--- config.mk ---
export PLATFORM = asap7
export DESIGN_NAME = c_loader
export DESIGN_NICKNAME = d
export VERILOG_FILES = /design/src/rtl/c_loader.sv
export SDC_FILE = /design/constraint.sdc
export NUM_CORES = 1
export LEC_CHECK = 0
export BUFFER_PORTS_ARGS = -buffer_cell BUFx2_ASAP7_75t_R
export CAP_MARGIN = 40
export CELL_PAD_IN_SITES_DETAIL_PLACEMENT = 0
export CELL_PAD_IN_SITES_GLOBAL_PLACEMENT = 1
export CORE_MARGIN = 0.5
export CORE_UTILIZATION = 30
export CORNER = TC
export CTS_CLUSTER_SIZE = 14
export DETAILED_ROUTE_END_ITERATION = 7
export GPL_ROUTABILITY_DRIVEN = 0
export PLACE_DENSITY_LB_ADDON = 0.25
export SLEW_MARGIN = 20
export SYNTH_ARGS = -nofsm -noshare
export SYNTH_HDL_FRONTEND = slang
export SYNTH_SLANG_ARGS = --single-unit
--- constraint.sdc ---
# times in ps, capacitances in fF
create_clock -name clk -period 541 [get_ports clk]
set_clock_uncertainty 20 [all_clocks]
set_input_delay 108.2 -clock clk [delete_from_list [all_inputs] [get_ports clk]]
set_output_delay 108.2 -clock clk [all_outputs]
set_load 2 [all_outputs]
--- src/rtl/c_loader.sv ---
// Boot image loader: parses a length-prefixed byte stream, writes little-endian
// 32-bit words into instruction/data RAM and raises load_done once the checksum matches.
module c_loader #(
    parameter int ADDR_W    = 12,
    parameter int BASE_ADDR = 0
) (
    input  logic              clk,
    input  logic              KEY,
    input  logic [7:0]        byte_i,
    input  logic              byte_valid_i,
    output logic              byte_ready_o,
    output logic [ADDR_W-1:0] mem_addr_o,
    output logic [31:0]       mem_data_o,
    output logic              mem_we_o,
    output logic [15:0]       word_cnt_o,
    output logic              load_done,
    output logic              error_o
);

    typedef enum logic [2:0] {HDR0, HDR1, DATA, CKSUM, DONE, ERROR} state_t;

    // Number of words that fit between BASE_ADDR and the top of the RAM.
    localparam longint unsigned CAPACITY = (64'd1 << ADDR_W) - 64'(BASE_ADDR);

    state_t            state_q, state_d;
    logic              accept;
    logic [7:0]        len_lo_q;
    logic [15:0]       len_q;
    logic [15:0]       hdr_len;
    logic [1:0]        lane_q;
    logic [23:0]       shift_q;
    logic [7:0]        sum_q;
    logic [ADDR_W-1:0] next_addr_q;

    // KEY gates ready directly so no byte is taken while reset is held.
    assign byte_ready_o = KEY && (state_q inside {HDR0, HDR1, DATA, CKSUM});
    assign accept       = byte_valid_i && byte_ready_o;
    assign hdr_len      = {byte_i, len_lo_q};

    // NOTE: sequential state uses non-blocking (<=) so every flop samples pre-edge values.
    always_ff @(posedge clk or negedge KEY) begin
        if (!KEY) state_q <= HDR0;
        else      state_q <= state_d;
    end

    // NOTE: state_d takes its default first so no path through the case infers a latch.
    always_comb begin
        state_d = state_q;
        case (state_q)
            HDR0:  if (accept) state_d = HDR1;
            HDR1: begin
                if (accept) begin
                    if (64'(hdr_len) > CAPACITY) state_d = ERROR;
                    else if (hdr_len == 16'd0)   state_d = CKSUM;
                    else                         state_d = DATA;
                end
            end
            DATA: begin
                if (accept && lane_q == 2'd3 && word_cnt_o + 16'd1 == len_q)
                    state_d = CKSUM;
            end
            CKSUM: begin
                if (accept) state_d = (byte_i == sum_q) ? DONE : ERROR;
            end
            default: state_d = state_q;
        endcase
    end

    // NOTE: every datapath register is reset, including the byte shifter, so outputs are clean after KEY.
    always_ff @(posedge clk or negedge KEY) begin
        if (!KEY) begin
            len_lo_q    <= '0;
            len_q       <= '0;
            lane_q      <= '0;
            shift_q     <= '0;
            sum_q       <= '0;
            next_addr_q <= ADDR_W'(BASE_ADDR);
            mem_addr_o  <= '0;
            mem_data_o  <= '0;
            mem_we_o    <= 1'b0;
            word_cnt_o  <= '0;
            load_done   <= 1'b0;
            error_o     <= 1'b0;
        end else begin
            mem_we_o <= 1'b0;
            if (accept && state_q == HDR0) len_lo_q <= byte_i;
            if (accept && state_q == HDR1) len_q    <= hdr_len;
            if (accept && state_q == DATA) begin
                sum_q  <= sum_q + byte_i;
                lane_q <= lane_q + 2'd1;
                if (lane_q == 2'd3) begin
                    // Earlier lanes sit in shift_q oldest-lowest, giving little-endian order.
                    mem_we_o    <= 1'b1;
                    mem_data_o  <= {byte_i, shift_q};
                    mem_addr_o  <= next_addr_q;
                    next_addr_q <= next_addr_q + 1'b1;
                    word_cnt_o  <= word_cnt_o + 16'd1;
                end else begin
                    shift_q <= {byte_i, shift_q[23:8]};
                end
            end
            if (state_d == DONE)  load_done <= 1'b1;
            if (state_d == ERROR) error_o   <= 1'b1;
        end
    end

endmodule

==> results of run 1 <==
==> stage by stage <==
| stage | hold slack [ps] | instances |
|---|---|---|
| 2_1_floorplan | 37.8 | 750 |
| 3_3_place_gp | 40.2 | 936 |
| 3_5_place_dp | 40.4 | 936 |
| 4_1_cts | 32.1 | 968 |
| 5_1_grt | 28.8 | 969 |
| 6_report | 35.3 | 969 |
==> worst max-delay path: stages, from the launching register on <==
cell,delay (ps)
DFFASRHQNx1,71
OR2x2,33
MAJx2,24
OA21x2,22
AOI21x1,11
FAx1,24
INVx1,18
FAx1,22
INVx1,18
FAx1,30
FAx1,29
XOR2x2,39
AND3x1,26
XNOR2x2,24
==> report_power, final <==
part / internal, W / total (W) / switching (W)
clock: 0.000163 / 0.000295 / 0.000131
combinational: 0.000214 / 0.000404 / 0.000189
sequential: 0.000442 / 0.000527 / 0.0000850
==> placed cells by master (no fill, tap or decap), types with 2 or more instances in the layout <==
| cell type | instances |
|---|---|
| INVx3 | 3 |
| INVx4 | 7 |
| AND4x1 | 6 |
| NOR2x1 | 34 |
| OR2x2 | 11 |
| BUFx10 | 20 |
| INVx1 | 80 |
| BUFx2 | 73 |
| OR5x1 | 3 |
| AO21x1 | 42 |
| FAx1 | 5 |
| XOR2x2 | 13 |
| AND3x1 | 16 |
| AOI21x1 | 27 |
| BUFx3 | 5 |
| AND5x1 | 2 |
| OAI21x1 | 7 |
| XNOR2x2 | 43 |
| OA211x2 | 3 |
| NAND2x1 | 46 |
| INVx6 | 2 |
| OA21x2 | 44 |
| OR3x1 | 16 |
| OR4x1 | 8 |
| AND2x2 | 35 |
| DFFASRHQNx1 | 136 |
| BUFx4 | 2 |
| TIEHIx1 | 136 |
==> cell families (layout without fill, tap and decap cells) <==
family	count (synthesis)	count (layout)
compound gates	127	127
xor+xnor	57	57
fa+ha+maj	6	6
buf+inv	108	195
flops	136	136
other cells	1	136
simple gates	180	180
==> per-layer routing <==
| metal | part of all wire, % | track usage [%] | wire (um) |
|---|---|---|---|
| M5 | 2.1 | 1.53 | 38 |
| M7 | 0 | 0 | 0 |
| M6 | 0 | 0 | 0 |
| M3 | 46 | 11.6 | 838 |
| M2 | 47 | 16.8 | 842 |
| M4 | 5.0 | 1.99 | 91 |
==> final cells by class <==
| type | instances | area, um^2 |
|---|---|---|
| multi-input combinational | 370 | 39.7 |
| sequential | 136 | 51.6 |
| inverter | 81 | 3.57 |
| fill | 1620 | 203 |
| timing repair buffer | 82 | 6.65 |
| clock buffer | 20 | 3.98 |
| tap | 132 | 3.85 |
| clock inverter | 12 | 1.09 |
| tie | 136 | 5.95 |
==> how the worst min path moves through the flow <==
stage                from     endpoint  slack [ps]  depth (start not counted)
6_report        byte_i[1]  len_lo_q[1]          35                          2
5_1_grt         byte_i[1]     len_q[9]          29                          2
2_1_floorplan   load_done    load_done          38                          1
3_3_place_gp   shift_q[7]   shift_q[7]          40                          1
3_5_place_dp   shift_q[6]   shift_q[6]          40                          1
4_1_cts         byte_i[1]     len_q[9]          32                          2
==> sequential cells by signal, indices dropped and copies added, names as in the netlist <==
name	count
next_addr_q	12
word_cnt_o	16
len_q	16
state_q	3
mem_addr_o	12
sum_q	8
error_o	1
lane_q	2
mem_data_o	32
mem_we_o	1
shift_q	24
len_lo_q	8
load_done	1
==> impl_summary.txt, run 1 <==
----------------------------------------------------
[Clock network]
  CTS tree ... built
  CTS Hold Bufs ... 0
  Root buffer cell ... BUFx4
  CTS Buf Count ... 17
  Sink count of the clock tree ... 136
  Clock slew at reported path FFs ... 17 ps
  CTS-repair resized insts ... 0
  H-Tree Depth ... 4
  Clock insertion delay at the later pin of the skew report ... 84 ps
  Number of buffers between clock root and the deepest sink ... 2
  Number of buffers inserted by post-CTS setup repair ... 0

[STA]
  Max frequency ... 2320 MHz
  Setup violation total in the final timing report ... 0
  Post-route clock period utilization ... 79.7%
  Minimum period implied by the final worst setup slack ... 431 ps
  Final max-slew violation count ... 0
  Remaining max-slew budget at the tightest pin ... 42.3%
  Worst Max-Slew Pin Slew ... 185 ps
  Worst-case setup margin in the final layout ... 110 ps
  Final Hold Vio Count ... 0
  Unrepaired setup endpoints after global routing ... no
  Final setup TNS ... 0 ps

[Placed design]
  Count of buffers from port buffering ... 74
  Standard cell area after detailed placement ... 111 um^2
  Detailed Place HPWL ... 1.22 mm
  Worst slack at placement ... 47.4 ps

[Floorplanning]
  Die Span Y ... 19.0 um
  Initial Utilization ... 30.4%
  Die ar. ... 360 um^2
  Count of boundary I/O pins ... 75
  Core area ... 319 um^2
  Std cell rows ... 66
  Floorplan die width ... 19.0 um

[Synthesis]
  Xor/xnor cell area share of the yosys netlist ... 9.44%
  Synth cell types ... 34
  Area contributors post-synth ... DFFASRHQNx1, XNOR2x2, OA21x2
  Synthesis warning total ... 1
  Area share of the leading cell type in the synthesized netlist ... 53.1%
  Largest family of logic cells by synthesized area ... simple AND/OR/NAND/NOR gates
  Compound-cell area share of the yosys netlist ... 13.6%
  Most used standard cell by instance count after synthesis ... DFFASRHQNx1
  Adder-cell share of the synthesized area ... 1.19%
  FF+latch count, synth ... 136
  Mean Syn Cell Area ... 0.158 um^2
  Most used flip-flop cell after synthesis ... DFFASRHQNx1
  Sequential cell area fraction in the yosys report ... 53.1%
  Summed instance area of the synthesized netlist ... 97.0 um^2
  Simple-gate portion of the synthesized area ... 16.8%
  Largest area contributor in the synthesized netlist ... DFFASRHQNx1
  Share of synthesized flip-flops with an asynchronous set or reset ... 100%
  Top cells by count, synth ... DFFASRHQNx1, INVx1, NAND2x1
  Gate count after technology mapping ... 615

[Setup path]
  Crit path capture type ... register
  Required time of the critical path ... 585 ps
  Critical Setup Path Class ... register to register
  Timing startpoint of the critical path ... sum_q[0]
  Slack of the worst reg-to-reg path ... 110 ps
  R2R depth ... 13
  Startpoint class of the critical path ... register
  Endpoint arrival time on the critical path ... 475 ps
  End point of the critical path ... sum_q[7]
  Start of the worst register-to-register path ... sum_q[0]
  Worst Path Max Fanout ... 3
  Crit Reg-Reg Endpoint ... sum_q[7]

[Cells and area]
  End-of-flow core utilization ... 36.4%
  Final design area excluding fillers ... 116 um^2
  Post-layout net count ... 840
  Relative area change from synthesis to final layout ... 20.0%
  Share of final-layout standard cells stronger than drive strength 1 ... 32.0%
  ANT cells ... 0

[Drt]
  Avg Vias per Cell ... 6.00
  Per-cell routed wire length ... 1.87 um
  Routed vias ... 5,813
  Final WL ... 1.81 mm
  Post-route DRC violation count ... 0
  Number of optimization iterations in the first detailed-route pass ... 2
  ANT nets after route ... 0
  Number of violations reported at the end of detailed-routing iteration 0 ... 162

[Hold path]
  Worst min-delay path class ... input pin to register

[Flow run]
  Reported max-cap violation count ... 0

[GRT]
  Global-route congestion overflow total ... 0
  Global-route wire length before repair ... 2.87 mm
  Maximum number of pins on one net before global-route repair ... 139
  Via count of the first global-routing pass ... 5,252
  Global routing usage summed across all routing layers ... 6.45%

[Power]
  Total Power Consumption ... 0.00123 W
  Worst vdd ir ... 2.03 mV
  P per Cell Area ... 10,500 nW/um^2
  Total leakage power ... 85.0 nW

[Outcome]
  Outcome ... complete, no violations

----------------------------------------------------
Power figures use the tool's default switching activity.
==> run 2: changes to the inputs <==
==> constraint.sdc (replaced) <==
# times in ps, capacitances in fF
create_clock -name clk -period 435 [get_ports clk]
set_clock_uncertainty 20 [all_clocks]
set_input_delay 87 -clock clk [delete_from_list [all_inputs] [get_ports clk]]
set_output_delay 87 -clock clk [all_outputs]
set_load 2 [all_outputs]
==> impl_summary.txt, run 2 (synthesized netlist as in run 1, its figures left out) <==
----------------------------------------------------
[Floorplanning]
  Initial Utilization ... 30.4% (unchanged)
  Core area ... 319 um^2 (unchanged)
  Count of boundary I/O pins ... 75 (unchanged)
  Die ar. ... 360 um^2 (unchanged)
  Std cell rows ... 66 (unchanged)
  Floorplan die width ... 19.0 um (unchanged)
  Die Span Y ... 19.0 um (unchanged)

[Setup path]
  Required time of the critical path ... 494 ps (-92 ps)
  Endpoint arrival time on the critical path ... 475 ps (about the same)
  Cell Chain, Critical Path ... OR2x2 -> MAJx2 -> OA21x2 -> AOI21x1 -> FAx1 -> INVx1 -> FAx1 -> INVx1 -> FAx1 -> FAx1 -> XOR2x2 -> AND3x1 -> XNOR2x2
  CP peak stage delay ... 60 ps (-11 ps)
  R2R depth ... 13 (unchanged)
  Cell family with most CP delay ... adder cells
  Startpoint class of the critical path ... register
  Worst Path Max Fanout ... 2 (-1)
  Highest-delay cell along the critical path ... DFFASRHQNx1
  Count of buffering cells on the critical path with inverters included ... 2 (unchanged)
  Crit path depth ... 13 (unchanged)
  Crit path top cell by count ... FAx1
  Crit path capture type ... register
  Critical Setup Path Class ... register to register

[Cells and area]
  Registers with the most flip-flops ... mem_data_o (32), shift_q (24)
  Highest-count cells in the layout ignoring fill and taps ... DFFASRHQNx1, TIEHIx1, INVx1
  Relative area change from synthesis to final layout ... 21.2%
  Post-layout net count ... 855 (+1.8%)
  ANT cells ... 0 (unchanged)
  Flip-flop count of the largest register, all copies and words added ... 32 (unchanged)
  Largest register by flop count ... mem_data_o
  Share of final-layout standard cells stronger than drive strength 1 ... 33.3% (+1.2 points)
  End-of-flow core utilization ... 36.8% (+0.37 points)

[Clock network]
  Number of buffers inserted by post-CTS setup repair ... 0 (unchanged)
  Clock slew at reported path FFs ... 15 ps (-2 ps)
  CTS-repair resized insts ... 0 (unchanged)
  Sink count of the clock tree ... 136 (unchanged)
  H-Tree Depth ... 4 (unchanged)
  Clock insertion delay at the later pin of the skew report ... 84 ps (about the same)
  Number of buffers between clock root and the deepest sink ... 2 (unchanged)
  CTS Hold Bufs ... 0 (unchanged)
  CTS tree ... built
  CTS Buf Count ... 17 (unchanged)
  Root buffer cell ... BUFx4

[GRT]
  Layer with the highest usage ... M2
  Global-route wire length before repair ... 2.87 mm (+0.17%)
  Global routing usage summed across all routing layers ... 6.39% (-0.054 points)
  Via count of the first global-routing pass ... 5,490 (+4.5%)
  M2 usage ... 15.7% (-1.1 points)
  Maximum number of pins on one net before global-route repair ... 139 (unchanged)
  GRT M4 Usage ... 2.06% (+0.065 points)
  M3 layer usage reported by global route ... 12.4% (+0.78 points)
  Global-route congestion overflow total ... 0 (unchanged)

[Power]
  P per Cell Area ... 13,100 nW/um^2 (+24%)
  Worst vdd ir ... 3.30 mV (+63%)
  Total Power Consumption ... 0.00154 W (+26%)
  Total leakage power ... 86.4 nW (+1.6%)

[STA]
  Max frequency ... 2400 MHz (+3.5%)
  Final max-slew violation count ... 0 (unchanged)
  Minimum period implied by the final worst setup slack ... 417 ps (-14.4 ps)
  Remaining max-slew budget at the tightest pin ... 32.2% (-10 points)
  Setup violation total in the final timing report ... 0 (unchanged)
  Unrepaired setup endpoints after global routing ... no
  Final Hold Vio Count ... 0 (unchanged)
  Worst Max-Slew Pin Slew ... 217 ps (+32.2 ps)
  Post-route clock period utilization ... 95.8% (+16 points)

[Drt]
  Final WL ... 1.81 mm (about the same)
  Routed vias ... 5,973 (+2.8%)
  Number of violations reported at the end of detailed-routing iteration 0 ... 131 (-19%)
  Per-cell routed wire length ... 1.84 um (-1.4%)
  Number of optimization iterations in the first detailed-route pass ... 3 (+1)
  Avg Vias per Cell ... 6.08 (+1.3%)
  ANT nets after route ... 0 (unchanged)
  Post-route DRC violation count ... 0 (unchanged)

[Flow run]
  Reported max-cap violation count ... 0 (unchanged)

[Hold path]
  Worst min-delay path class ... input pin to async pin

[Placed design]
  Detailed Place HPWL ... 1.24 mm (+1.7%)
  Count of buffers from port buffering ... 74 (unchanged)

[Outcome]
  Outcome ... complete, no violations

----------------------------------------------------
==> run 2: cell count changes in the layout (fill, tap and decap cells not counted) <==
cell    delta
INVx4      -6
INVx5      +2
INVx3      +1
INVx8      +1
BUFx3     +16
BUFx2      +1
BUFx6f     -1
BUFx8      +2
INVx1      -1
INVx6      -1
BUFx10     +1
BUFx24     -1
==> run 2: path summary, 6_finish.rpt <==
kind	endpoint	startpoint	slack, ps
max reg2reg	sum_q[7]	sum_q[0]	18
min reg2reg	shift_q[3]	shift_q[3]	39
max	sum_q[7]	sum_q[0]	18
min	sum_q[0]	KEY	17
max in group asynchronous	shift_q[3]	KEY	299
min in group clk	shift_q[22]	byte_i[6]	19
==> run 2: final cells by class <==
type	instances	area, um^2
tap	132	3.85
inverter	81	3.67
clock inverter	8	0.729
timing repair buffer	97	7.67
fill	1615	202
sequential	136	51.6
tie	136	5.95
clock buffer	23	4.40
multi-input combinational	370	39.7
==> run 2: through the flow <==
step / hold slack, ps / instance area [um^2] / setup TNS (ps) / cells / setup slack (ps)
2_1_floorplan: 37.8 / 103 / -13.9 / 750 / -13.9
3_3_place_gp: 40.0 / 112 / -39.8 / 952 / -39.8
3_5_place_dp: 40.6 / 112 / -42.5 / 952 / -42.5
4_1_cts: 19.0 / 118 / 0 / 983 / 17.1
5_1_grt: 18.0 / 118 / 0 / 983 / 4.20
6_report: 16.5 / 118 / 0 / 983 / 18.3
==> run 2: power breakdown <==
part / leakage, nW / internal (W) / switching (W)
registers: 25.5 / 0.000549 / 0.0000983
logic: 53.5 / 0.000275 / 0.000247
clock network: 7.37 / 0.000216 / 0.000154
==> run 2: layer usage <==
metal | share of wire (%) | vias up | wire (um)
M1 | - | 2262 | -
M2 | 44 | 3470 | 801
M3 | 48 | 197 | 877
M4 | 5.6 | 44 | 102
M5 | 1.6 | 0 | 29
M6 | 0 | 0 | 0
M7 | 0 | - | 0
